===== src/rtl/dmem_arbiter.sv =====
// dmem_arbiter: round-robin sequencer giving two masters
// one-access-per-cycle use of a single-port data memory.
module dmem_arbiter #(
    parameter int ADDR_W     = 6,
    parameter bit FIRST_PRIO = 1'b0
) (
    input  logic              clk_i,
    input  logic              rst_i,

    input  logic              a_req_i,
    input  logic              a_we_i,
    input  logic [ADDR_W-1:0] a_addr_i,
    input  logic [31:0]       a_wdata_i,
    output logic              a_gnt_o,
    output logic [31:0]       a_rdata_o,
    output logic              a_rvalid_o,

    input  logic              b_req_i,
    input  logic              b_we_i,
    input  logic [ADDR_W-1:0] b_addr_i,
    input  logic [31:0]       b_wdata_i,
    output logic              b_gnt_o,
    output logic [31:0]       b_rdata_o,
    output logic              b_rvalid_o,

    output logic [ADDR_W-1:0] mem_address_o,
    output logic [31:0]       mem_wdata_o,
    output logic              mem_memwrite_o,
    output logic              mem_memread_o,
    input  logic [31:0]       mem_rdata_i,

    output logic              busy_o
);

    typedef enum logic [1:0] {
        IDLE    = 2'd0,
        SERVE_A = 2'd1,
        SERVE_B = 2'd2
    } state_t;

    state_t state, state_nxt;
    logic   prio, prio_nxt;

    always_ff @(posedge clk_i) begin
        if (rst_i) begin
            state <= IDLE;
            prio  <= FIRST_PRIO;
        end else begin
            state <= state_nxt;
            prio  <= prio_nxt;
        end
    end

    always_comb begin
        state_nxt      = state;
        prio_nxt       = prio;
        mem_address_o  = '0;
        mem_wdata_o    = '0;
        mem_memwrite_o = 1'b0;
        mem_memread_o  = 1'b0;
        a_gnt_o        = 1'b0;
        b_gnt_o        = 1'b0;
        unique case (state)
            IDLE: begin
                if (a_req_i && b_req_i)
                    state_nxt = prio ? SERVE_B : SERVE_A;
                else if (a_req_i)
                    state_nxt = SERVE_A;
                else if (b_req_i)
                    state_nxt = SERVE_B;
                else
                    state_nxt = IDLE;
            end
            SERVE_A: begin
                a_gnt_o        = 1'b1;
                mem_address_o  = a_addr_i;
                mem_wdata_o    = a_wdata_i;
                mem_memwrite_o = a_we_i & ~rst_i;
                mem_memread_o  = ~a_we_i;
                prio_nxt       = 1'b1;
                // a_req_i still belongs to this access, so only B counts
                state_nxt      = b_req_i ? SERVE_B : IDLE;
            end
            SERVE_B: begin
                b_gnt_o        = 1'b1;
                mem_address_o  = b_addr_i;
                mem_wdata_o    = b_wdata_i;
                mem_memwrite_o = b_we_i & ~rst_i;
                mem_memread_o  = ~b_we_i;
                prio_nxt       = 1'b0;
                state_nxt      = a_req_i ? SERVE_A : IDLE;
            end
            default: state_nxt = IDLE;
        endcase
    end

    always_ff @(posedge clk_i) begin
        if (rst_i) begin
            a_rdata_o  <= '0;
            a_rvalid_o <= 1'b0;
            b_rdata_o  <= '0;
            b_rvalid_o <= 1'b0;
        end else begin
            a_rvalid_o <= a_gnt_o & ~a_we_i;
            b_rvalid_o <= b_gnt_o & ~b_we_i;
            if (a_gnt_o && !a_we_i)
                a_rdata_o <= mem_rdata_i;
            if (b_gnt_o && !b_we_i)
                b_rdata_o <= mem_rdata_i;
        end
    end

    assign busy_o = (state != IDLE);

endmodule


===== config.mk =====
export PLATFORM = ihp-sg13g2
export DESIGN_NAME = dmem_arbiter
export DESIGN_NICKNAME = d
export VERILOG_FILES = /design/src/rtl/dmem_arbiter.sv
export SDC_FILE = /design/constraint.sdc
export NUM_CORES = 1
export LEC_CHECK = 0
export ABC_CLOCK_PERIOD_IN_PS = 1350
export BUFFER_PORTS_ARGS = -buffer_cell sg13g2_buf_2
export CORE_MARGIN = 22
export CORE_UTILIZATION = 30
export CTS_CLUSTER_DIAMETER = 150
export CTS_CLUSTER_SIZE = 5
export DETAILED_ROUTE_END_ITERATION = 12
export PLACE_DENSITY = 0.53
export SLEW_MARGIN = 20
export SYNTH_ARGS = -nofsm -noshare
export SYNTH_HDL_FRONTEND = slang
export SYNTH_SLANG_ARGS = --single-unit

===== constraint.sdc =====
create_clock -name clk_i -period 1.35 [get_ports clk_i]
set_clock_uncertainty 0.05 [all_clocks]
set_input_delay 0 -clock clk_i [delete_from_list [all_inputs] [get_ports clk_i]]
set_output_delay 0 -clock clk_i [all_outputs]
set_load 0.01 [all_outputs]

* Word-level counts from Yosys, hierarchy flattened *
Index checks and enable logic that the tools add are counted.

word-level totals
  flip-flop bits (word level) = 69
  output and inout bits = 109
  logic and storage cells = 36

operators by class
  eq/ne operators = 2
  muxes and demuxes = 13
  bitwise logic cells = 7
  reductions and logical operators = 8

operator list
  kind                                            count
  case mux 32 bit (2 select lines)                1
  case mux 6 bit (2 select lines)                 1
  2-to-1 mux 2 bit                                4
  case mux 1 bit (2 select lines)                 3
  case mux 2 bit (3 select lines)                 1
  bitwise AND 1 bit                               4
  nonzero test 2 bit                              2
  logical AND 1 bit                               3
  2-to-1 mux 1 bit                                3
  inverter 1 bit                                  3
  == test 2 x 1 -> 1 bit (second input constant)  1
  == test 2 bit (second input constant)           1
  zero test 1 bit                                 2
  zero test 2 bit                                 1

* Longest topological paths before layout *
Gate-level depths: netlist of run 1.

  depth after elaboration = 4
  gate-level depth with buffers = 6
  mapped depth without buffers = 4

* Worst setup path before layout of run 1 *
OpenSTA, ideal clock, no wires.

  kind = reg2reg
  start point = register state[1]
  end point = register b_rdata_o[11]
  setup time = 0.122 ns
  arrival time = 0.753 ns
  path slack = 0.425 ns
  cell stages (with the launch flop) = 6
  path buffers = 2
  clock period less this slack = 0.925 ns
  path through = dfrbpq_1 -> nand2b_1 -> nor2_1 -> buf_4 -> buf_8 -> mux2_1

on the way
  longest elaborated chain between the ends = 3

ends and longest elaborated chain
  item                    line  text
  from (decl)             41    state_t state, state_nxt;
  from (signal assigned)  49    state <= state_nxt;
  == test 2 bit           63    unique case (state)
  2-to-1 mux 1 bit        63
  logical AND 1 bit       108   if (b_gnt_o && !b_we_i)
  to (signal assigned)    109   b_rdata_o <= mem_rdata_i;
  to (decl)               23    output logic [31:0] b_rdata_o,

Every way passes these cells.
A chain may end at the register's enable or synchronous reset.

* Final worst setup path of run 1 *
  start point = register state[0]
  end point = output port mem_address_o[0]

on the way
  longest elaborated chain between the ends = 2
  elaborated cells between the ends (all ways) = 3

ends and longest elaborated chain
  item                                                            line  text
  == test 2 bit / == test 2 x 1 -> 1 bit (equally long branches)  63
  case mux 6 bit (2 select lines) *                               63
  to (decl)                                                       26    output logic [ADDR_W-1:0] mem_address_o,

Every way passes the cells marked *; elsewhere a longest branch is shown, timed or not.

==> reports/summary.txt, run 1 <==
core area: 21,900 sq um
setup repair after global routing missed its margin: false
Seq cells post-synth: 69
data required time at the worst endpoint: 1.30 ns
Post-Synthesis Mean Instance Area: 18.6 sq um
Setup-failing EPs final: 0
path class of the lowest-slack min-delay path: input pin to output pin
Antenna Violating Nets Remaining: 0
drt initial violations: 110
largest fanout of any net on the critical path: 8
first-pass GRT wire length: 28,100 um
ratio of routed vias to standard cells: 4.76
violations in the final reports: max-fanout violations
combinational family with the most area after synthesis: multiplexers
I/O pins: 223
initial core utilization: 0.303
initial antenna violation count: 0
cell count after synthesis: 356
max-fanout violation count: 1
post-synthesis compound-gate area fraction: 0.0653
aggregate negative setup slack: 0 ns
post-detail-place hpwl: 16,100 um
data arrival time of the critical path: 1.20 ns
share of synthesized area spent on multiplexers: 0.176
Crit Path Class: flop to output pin
worst relative slew slack: 0.901
CTS tree: built
vertical die dimension: 192 um
largest vdd supply drop: 0.00657 V
largest net degree at the start of global routing: 17
via count: 3,465
leakage power of the design: 779 nW
Simple-Gate Fraction of Synth Area: 0.153
number of levels in the clock H-tree: 4
Min Clock Period, post-route: 1.25 ns
max-capacitance violation count: 0
cell at the root of the clock tree: sg13g2_buf_8
length of routed wiring on Metal2: 11,400 um
xor/xnor cell area share of the yosys netlist: 0
number of buffers added on ports: 222
maximum clock frequency: 801 MHz
final wirelength: 19,200 um
CTS sink count: 69
horizontal die dimension: 192 um
startpoint types: flop
Sequential cell area: 3380 sq um
kind of capture point of the worst setup path: output pin
via count of the first global-routing pass: 3,729
Core Rows: 39
most common cell after layout, fill and taps aside: sg13g2_buf_2
clock insertion delay at the later pin of the skew report: 0.29 ns
routed len/inst: 26.4 um
final max-slew violation count: 0
Total Power: 6.00 mW
area of the multi-input gates: 2610 sq um
post-route DRC violation count: 0
sum of Metal4 wire segment lengths after detailed routing: 595 um
Fillers: 1,328
1st-pass router iterations: 4
fraction of the cycle the final worst path needs: 0.924
TritonCTS Buffers: 17
total global routing track utilization: 0.0704
number of tap cells added at floorplan: 0
register area share after synthesis: 0.511
final hold violation count: 0
Area growth, synth to finish: 59.6%
clock buffer depth: 2
number of diodes added for antenna fixing: 0
top library cells by usage in the layout, fill and taps aside: 232 x sg13g2_buf_2, 96 x sg13g2_nor2b_1, 69 x sg13g2_dfrbpq_1, 69 x sg13g2_tiehi, 64 x sg13g2_mux2_1
unique cell type count in the Yosys netlist: 21
total Metal3 wirelength after detailed routing: 7170 um
Die Outline Area: 37,100 sq um
Netlist Area Pre-Place: 6620 sq um
clock input transition at the sequential cells of the worst setup and hold paths: 0.03 ns
number of nets in the layout: 833
Routability Congestion: 0.528
final global-route overflow total: 0
number of warnings printed during yosys synthesis: 1
Power per Cell Area: 568 nW/um^2
Least-Margin Pin Slew: 0.248 ns
result of the run: finished with violations
fraction of final layout cells sized beyond drive strength 1: 0.354
## synth_stat cells
cell type / count / area [sq um]
sg13g2_a21oi_1: 1 / 9.07
sg13g2_a22oi_1: 39 / 423
sg13g2_buf_1: 15 / 109
sg13g2_buf_16: 3 / 136
sg13g2_buf_2: 7 / 63.5
sg13g2_buf_4: 1 / 14.5
sg13g2_buf_8: 3 / 70.8
sg13g2_dfrbpq_1: 69 / 3380
sg13g2_inv_1: 40 / 218
sg13g2_inv_2: 1 / 7.26
sg13g2_mux2_1: 64 / 1160
sg13g2_nand2_1: 1 / 7.26
sg13g2_nand2b_1: 3 / 27.2
sg13g2_nand2b_2: 1 / 14.5
sg13g2_nor2_1: 6 / 43.5
sg13g2_nor2b_1: 96 / 871
sg13g2_nor2b_2: 1 / 12.7
sg13g2_nor3_1: 2 / 18.1
sg13g2_nor4_1: 1 / 10.9
sg13g2_or2_1: 1 / 9.07
sg13g2_tiehi: 1 / 7.26
## final timing paths
kind | endpoint | slack [ns] | start | cells past startpoint
setup reg to reg | b_rdata_o[19] | 0.20 | state[1] | 6
hold reg to reg | state[1] | 0.28 | prio | 2
hold / removal | mem_wdata_o[9] | 0.16 | a_wdata_i[9] | 4
setup / recovery | mem_address_o[0] | 0.10 | state[0] | 7
## power breakdown
group / switching (mW) / total (mW) / internal, mW
sequential: 0.0189 / 2.86 / 2.84
combinational: 0.264 / 0.615 / 0.351
clock: 0.725 / 2.52 / 1.79
total: 1.01 / 6.00 / 4.99
## registers in the layout, summed over array words and instances, names as in the netlist
| name | count |
|---|---|
| a_rdata_o | 32 |
| a_rvalid_o | 1 |
| b_rdata_o | 32 |
| b_rvalid_o | 1 |
| prio | 1 |
| state | 2 |
## metrics by stage
stage	hold slack (ns)	utilization	cell area, sq um	setup slack (ns)	instances
finish	0.160	0.483	10600	0.102	728
global route	0.169	0.483	10600	0.0104	728
CTS	0.158	0.481	10500	0.0116	727
detailed placement	0.129	0.415	9070	0.210	661
global placement	0.128	0.415	9070	0.263	661
floorplan	0.0357	-	7110	0.425	424
## cells by family after synthesis
family,Yosys count
and+or+nand+nor,112
AOI/OAI and AO/OA,40
DFF,69
muxes,64
buffers and inverters,70
other,1
## cell type report
| cell class | instances | area share |
|---|---|---|
| Clock buffer | 17 | 0.0710 |
| Multi-Input combinational cell | 216 | 0.247 |
| Tie cell | 69 | 0.0474 |
| Sequential cell | 69 | 0.320 |
| Clock inverter | 11 | 0.00567 |
| Timing Repair Buffer | 305 | 0.287 |
| Inverter | 41 | 0.0213 |
## what timing repair did
item / in CTS / in global routing
setup buffers: 0 / 1
endpoints found under the hold margin: 67 / 0
resized for setup: 6 / 10
hold buffers: 38 / 0
setup endpoints to repair: 16 / 24
## metal layers
metal | GRT usage | up-vias | share of wire
Metal5 | 0 | - | 0
Metal1 | - | 1893 | -
Metal4 | 0.00220 | 0 | 0.031
Metal3 | 0.0981 | 68 | 0.37
Metal2 | 0.193 | 1504 | 0.60
## worst max-delay path, cell delays in order (launching register included)
cell	delay (ns)
sg13g2_dfrbpq_1	0.19
sg13g2_nor2b_2	0.14
sg13g2_buf_2	0.12
sg13g2_buf_2	0.13
sg13g2_buf_4	0.13
sg13g2_a22oi_1	0.07
sg13g2_inv_1	0.04
sg13g2_buf_2	0.09
No activity file was read; power rests on OpenSTA's default activity.
==> run 2: changes to the inputs <==
--- a/config.mk
+++ b/config.mk
@@ -12,6 +12,8 @@
 export CTS_CLUSTER_DIAMETER = 150
 export CTS_CLUSTER_SIZE = 5
 export DETAILED_ROUTE_END_ITERATION = 12
+export GPL_TIMING_DRIVEN = 0
+export MAX_ROUTING_LAYER = Metal4
 export PLACE_DENSITY = 0.53
 export SLEW_MARGIN = 20
 export SYNTH_ARGS = -nofsm -noshare
==> run 2 against run 1 <==
- the run still ends with max-fanout violations unresolved
- non-clock buffer count increased by 5
- sequential share of layout area decreased by 0.50 points
- worst hold slack got worse by 0.13 ns
- critical path depth increased by 1
- core utilization increased by 0.80 points
- wire length increased by 7.4%
- first-iteration DRC count increased by 43%
- die area unchanged
- via count increased by 1.7%
- register-to-register slack got worse by 0.05 ns
- design area increased by 1.7%
==> reports/summary.txt, run 2 (synthesis gave the netlist of run 1 again) <==
Worst Min Path Start: b_we_i
ratio of routed vias to standard cells: 4.81 (+1.0%)
dpl cells: 669 (+1.2%)
fraction of final layout cells sized beyond drive strength 1: 0.367 (+0.0126)
cell at the root of the clock tree: sg13g2_buf_8
pre-CTS worst setup slack: 0.00895 ns (-0.201 ns)
maximum clock frequency: 811 MHz (+1.2%)
aggregate negative setup slack: 0 ns (unchanged)
total Metal3 wirelength after detailed routing: 7820 um (+9.1%)
final max-slew violation count: 0 (unchanged)
number of diodes added for antenna fixing: 0 (unchanged)
data required time at the worst endpoint: 1.30 ns (about the same)
post-detail-place hpwl: 16,900 um (+5.3%)
terminus of the critical flop-to-flop path: a_rdata_o[21]
clock input transition at the sequential cells of the worst setup and hold paths: 0.03 ns (about the same)
Antenna Violating Nets Remaining: 0 (unchanged)
number of levels in the clock H-tree: 4 (unchanged)
worst setup slack for register-to-register paths: 0.15 ns (-0.05 ns)
Crit Path Class: flop to output pin
violations in the final reports: max-fanout violations
Routability Congestion: 0.638 (+21%)
top library cells by usage in the layout, fill and taps aside: 237 x sg13g2_buf_2, 96 x sg13g2_nor2b_1, 69 x sg13g2_tiehi
fraction of the cycle the final worst path needs: 0.914 (-0.0106)
path class of the lowest-slack min-delay path: input pin to flop
worst relative slew slack: 0.898 (-0.00241)
I/O pins: 223 (unchanged)
largest net degree at the start of global routing: 17 (unchanged)
result of the run: finished with violations
core area: 21,900 sq um (unchanged)
non-filler instance count after layout: 733 (+0.69%)
sum of Metal4 wire segment lengths after detailed routing: 343 um (-42%)
worst min-delay path endpoint: b_rdata_o[5]
RR Startpoint: state[0]
Layout Utilization: 0.491 (+0.00797)
Die Outline Area: 37,100 sq um (unchanged)
vertical die dimension: 192 um (unchanged)
largest vdd supply drop: 0.00611 V (-7.0%)
final wirelength: 20,600 um (+7.4%)
setup repair after global routing missed its margin: false
most common cell after layout, fill and taps aside: sg13g2_buf_2
Regs by FF count: a_rdata_o (32), b_rdata_o (32), state (2)
kind of capture point of the worst setup path: output pin
largest fanout of any net on the critical path: 8 (unchanged)
final hold violation count: 0 (unchanged)
post-CTS setup-driven buffer insertion count: 0 (unchanged)
length of routed wiring on Metal2: 12,400 um (+8.9%)
max-fanout violation count: 1 (unchanged)
leakage power of the design: 774 nW (-0.61%)
Sequential cell area: 3380 sq um (about the same)
clock buffer depth: 2 (unchanged)
count of cells along the worst hold path: 4 (unchanged)
number of nets in the layout: 838 (+0.60%)
number of buffers added on ports: 221 (-0.45%)
TritonCTS Buffers: 17 (unchanged)
CTS tree: built
number of cells traversed by the worst register-to-register path: 7 (+1)
via count: 3,524 (+1.7%)
Setup-failing EPs final: 0 (unchanged)
final global-route overflow total: 0 (unchanged)
data arrival time of the critical path: 1.18 ns (-0.02 ns)
routed len/inst: 28.1 um (+6.7%)
initial core utilization: 0.303 (unchanged)
CTS sink count: 69 (unchanged)
Highest Signal Layer: Metal4
max-capacitance violation count: 0 (unchanged)
Worst Hold Slack: 0.0285 ns (-0.131 ns)
clock insertion delay at the later pin of the skew report: 0.29 ns (about the same)
Fillers: 1,313 (-1.1%)
via count of the first global-routing pass: 3,848 (+3.2%)
number of tap cells added at floorplan: 0 (unchanged)
post-route worst setup slack: 0.116 ns (+0.0143 ns)
drt initial violations: 157 (+43%)
1st-pass router iterations: 4 (unchanged)
horizontal die dimension: 192 um (unchanged)
initial antenna violation count: 0 (unchanged)
post-route DRC violation count: 0 (unchanged)
total global routing track utilization: 0.104 (+0.0338)
area of the multi-input gates: 2610 sq um (+0.21%)
Least-Margin Pin Slew: 0.255 ns (+0.00605 ns)
Area growth, synth to finish: 62.2%
startpoint types: flop
Core Rows: 39 (unchanged)
first-pass GRT wire length: 29,500 um (+5.1%)
Power per Cell Area: 563 nW/um^2 (-0.92%)
Min Clock Period, post-route: 1.23 ns (-0.0143 ns)
[run 2: cell count changes in the layout (fill, tap and decap cells not counted), moves of 2 or more]
| cell | before | now |
|---|---|---|
| sg13g2_buf_16 | 16 | 19 |
| sg13g2_dlygate4sd3_1 | 38 | 36 |
| sg13g2_buf_2 | 232 | 237 |
| sg13g2_buf_1 | 29 | 27 |
| sg13g2_buf_8 | 2 | 4 |
[run 2: how the worst max path moves through the flow]
stage | startpoint | endpoint | cells after the start
3_5_place_dp | state[1] | b_rdata_o[26] | 6
6_report | state[0] | mem_memread_o | 8
4_1_cts | rst_i | mem_memwrite_o | 8
2_1_floorplan | state[1] | b_rdata_o[11] | 5
5_1_grt | state[0] | mem_memread_o | 8
3_3_place_gp | state[1] | b_rdata_o[17] | 5
[run 2: critical path, cell delays in order (launching register included)]
cell             delay (ns)
sg13g2_dfrbpq_1        0.20
sg13g2_nor2b_2         0.11
sg13g2_buf_2           0.11
sg13g2_nand2b_2        0.06
sg13g2_buf_8           0.10
sg13g2_buf_16          0.08
sg13g2_buf_4           0.10
sg13g2_nand2_1         0.04
sg13g2_buf_2           0.09
[run 2: cell type report]
class                           count  area share
Buffer                             29      0.0367
Clock buffer                       17      0.0698
Clock inverter                     11     0.00558
Inverter                           41      0.0210
Multi-Input combinational cell    216       0.244
Sequential cell                    69       0.315
Tie cell                           69      0.0467
Timing Repair Buffer              281       0.261
[run 2: repair_timing]
item | 4_1_cts | 5_1_grt
pin swaps | 0 | 1
setup endpoints to repair | 5 | 43
endpoints found under the hold margin | 66 | 0
resized for setup | 4 | 13
hold buffers | 36 | 0
[run 2: where the power goes]
part	switching, mW	total (mW)	internal, mW
clock	0.736	2.53	1.80
combinational	0.279	0.646	0.367
sequential	0.0184	2.86	2.84
[run 2: stage by stage]
stage	area (sq um)	power [mW]
finish	10700	6.04
global route	10700	6.25
CTS	10700	6.11
detailed placement	9290	3.46
global placement	9110	3.44
floorplan	7110	3.17
[run 2: routing by layer]
| metal | up-vias | track usage |
|---|---|---|
| Metal4 | 0 | 0 |
| Metal2 | 1566 | 0.208 |
| Metal5 | - | - |
| Metal3 | 54 | 0.104 |
| Metal1 | 1904 | - |
==> run 3: changes to the inputs <==
--- a/config.mk
+++ b/config.mk
@@ -12,7 +12,6 @@
 export CTS_CLUSTER_DIAMETER = 150
 export CTS_CLUSTER_SIZE = 5
 export DETAILED_ROUTE_END_ITERATION = 12
-export GPL_TIMING_DRIVEN = 0
 export MAX_ROUTING_LAYER = Metal4
 export PLACE_DENSITY = 0.53
 export SLEW_MARGIN = 20
==> run 3 against run 2 <==
- final cell count is 0.68% lower
- the run still ends with max-fanout violations unresolved
- sequential power hardly changed
- critical endpoint is now mem_wdata_o[28]
- via count is 1.6% lower
- flip-flop and latch count stayed put
- first-iteration DRC count is 20% lower
- critical path depth is 1 lower
==> reports/summary.txt, run 3 (synthesis gave the netlist of run 1 again) <==
number of tap cells added at floorplan: 0 (unchanged)
critical path's slowest cell: sg13g2_dfrbpq_1
final global-route overflow total: 0 (unchanged)
Critical Path Most Common Cell: sg13g2_buf_2
standard cell area after detailed placement: 9070 sq um (-2.3%)
GRT Metal3 Usage: 0.0981 (-0.00611)
max-fanout violation count: 1 (unchanged)
number of levels in the clock H-tree: 4 (unchanged)
Min Clock Period, post-route: 1.25 ns (+0.0116 ns)
via count of the first global-routing pass: 3,771 (-2.0%)
final max-slew violation count: 0 (unchanged)
I/O pins: 223 (unchanged)
crit-path leading delay family: buffers and inverters
Area growth, synth to finish: 59.6%
top library cells by usage in the layout, fill and taps aside: 232 x sg13g2_buf_2, 96 x sg13g2_nor2b_1, 69 x sg13g2_dfrbpq_1, 69 x sg13g2_tiehi, 64 x sg13g2_mux2_1
data required time at the worst endpoint: 1.30 ns (about the same)
violations in the final reports: max-fanout violations
number of nets in the layout: 833 (-0.60%)
largest fanout of any net on the critical path: 8 (unchanged)
global-route Metal4 utilization: 0.00220 (+0.00220)
Routability Congestion: 0.655 (+2.6%)
TritonCTS Buffers: 17 (unchanged)
result of the run: finished with violations
post-route DRC violation count: 0 (unchanged)
first-pass GRT wire length: 28,100 um (-4.8%)
largest vdd supply drop: 0.00657 V (+7.5%)
number of buffers added on ports: 222 (+0.45%)
aggregate negative setup slack: 0 ns (unchanged)
Setup-failing EPs final: 0 (unchanged)
relative contribution of the clock network to total power: 0.420 (about the same)
Least-Margin Pin Slew: 0.243 ns (-0.0119 ns)
drt initial violations: 126 (-20%)
path class of the lowest-slack min-delay path: input pin to output pin
longest individual stage delay on the worst path: 0.19 ns (about the same)
total global routing track utilization: 0.0977 (-0.00642)
Reg power frac: 0.478 (+0.004)
final hold violation count: 0 (unchanged)
post-detail-place hpwl: 16,100 um (-5.1%)
startpoint types: flop
Worst Min Path Start: a_wdata_i[9]
initial antenna violation count: 0 (unchanged)
CTS tree: built
data arrival time of the critical path: 1.20 ns (+0.02 ns)
design area: 10,600 sq um (-1.6%)
worst min-delay path endpoint: mem_wdata_o[9]
WP depth: 7 (-1)
switching power as a share of total power: 0.168 (-0.00336)
maximum clock frequency: 803 MHz (-0.93%)
RR Startpoint: state[1]
count of cells along the worst hold path: 4 (unchanged)
fraction of power consumed by combinational cells: 0.103 (-0.004)
fraction of the cycle the final worst path needs: 0.922 (+0.00856)
largest net degree at the start of global routing: 17 (unchanged)
worst setup slack for register-to-register paths: 0.20 ns (+0.05 ns)
max-capacitance violation count: 0 (unchanged)
ratio of routed vias to standard cells: 4.76 (-0.94%)
Core Rows: 39 (unchanged)
horizontal die dimension: 192 um (unchanged)
cell internal pwr: 4.99 mW (-0.34%)
number of diodes added for antenna fixing: 0 (unchanged)
final wirelength: 19,200 um (-6.6%)
CTS sink count: 69 (unchanged)
clock insertion delay at the later pin of the skew report: 0.29 ns (about the same)
sw power: 1.01 mW (-2.7%)
most common cell after layout, fill and taps aside: sg13g2_buf_2
Antenna Violating Nets Remaining: 0 (unchanged)
clock buffer depth: 2 (unchanged)
core area: 21,900 sq um (unchanged)
global routing's busiest layer: Metal2
fraction of final layout cells sized beyond drive strength 1: 0.354 (-0.0126)
routed len/inst: 26.4 um (-6.0%)
Die Outline Area: 37,100 sq um (unchanged)
leakage power of the design: 779 nW (+0.61%)
Power per Cell Area: 568 nW/um^2 (+0.89%)
buffers and inverters on the worst path: 5 (unchanged)
kind of capture point of the worst setup path: output pin
cell at the root of the clock tree: sg13g2_buf_8
setup repair after global routing missed its margin: false
clock input transition at the sequential cells of the worst setup and hold paths: 0.03 ns (about the same)
Regs by FF count: a_rdata_o (32), b_rdata_o (32), state (2)
vertical die dimension: 192 um (unchanged)
1st-pass router iterations: 4 (unchanged)
terminus of the critical flop-to-flop path: b_rdata_o[17]
Metal2 demand-to-capacity share in global routing: 0.193 (-0.0154)
number of cells traversed by the worst register-to-register path: 6 (-1)
Crit Path Class: flop to output pin
via count: 3,467 (-1.6%)
initial core utilization: 0.303 (unchanged)
worst relative slew slack: 0.903 (+0.00476)
cells traversed along the worst timing path: nor2b_2, buf_2, buf_2, buf_4, a22oi_1, inv_1, buf_2
==> run 3: through the flow <==
step / total power, mW / hold WS, ns / cells / setup slack [ns] / util
6_report: 6.00 / 0.160 / 728 / 0.105 / 0.483
4_1_cts: 6.05 / 0.158 / 727 / 0.0116 / 0.481
2_1_floorplan: 3.17 / 0.0357 / 424 / 0.425 / -
3_3_place_gp: 3.42 / 0.128 / 661 / 0.263 / 0.415
5_1_grt: 6.21 / 0.169 / 728 / 0.0101 / 0.483
3_5_place_dp: 3.43 / 0.129 / 661 / 0.210 / 0.415
==> run 3: area by class of cell <==
class	instances	area [sq um]
multi-input combinational	216	2610
clock buffer	17	749
clock inverter	11	59.9
fill	1328	11300
tie	69	501
inverter	41	225
sequential	69	3380
timing repair buffer	305	3030
==> run 3: what timing repair did <==
item / in CTS / in global routing
hold buffers: 38 / 0
setup buffers: 0 / 1
endpoints found under the hold margin: 67 / 0
setup endpoints to repair: 16 / 24
gates resized for setup: 6 / 10
==> run 3: worst max-delay path by stage <==
stage                  start                to  slack [ns]
floorplan           state[1]     b_rdata_o[11]        0.43
global placement    state[0]   mem_wdata_o[10]        0.26
detailed placement  state[0]   mem_wdata_o[11]        0.21
CTS                 state[1]   mem_wdata_o[30]        0.01
global route        state[0]  mem_address_o[0]        0.01
finish              state[0]   mem_wdata_o[28]        0.10
==> run 3: metal layers <==
layer,vias up,routed length [um],part of all wire
Metal5,-,0,0
Metal4,0,349,0.018
Metal3,63,7160,0.37
Metal2,1513,11700,0.61
Metal1,1891,-,-
==> run 3: worst reg2reg max path, stage delays in order, from the launching register on <==
cell             delay [ns]
sg13g2_dfrbpq_1        0.22
sg13g2_nand2b_1        0.10
sg13g2_buf_1           0.09
sg13g2_nor2_1          0.09
sg13g2_buf_8           0.11
sg13g2_buf_1           0.17
sg13g2_mux2_1          0.20
==> run 3: power by group through the flow <==
stage / combinational (mW) / clock, mW / sequential (mW)
2_1_floorplan: 0.275 / 0 / 2.89
3_3_place_gp: 0.535 / 0 / 2.89
3_5_place_dp: 0.540 / 0 / 2.89
4_1_cts: 0.613 / 2.57 / 2.86
5_1_grt: 0.671 / 2.67 / 2.87
6_report: 0.616 / 2.52 / 2.86
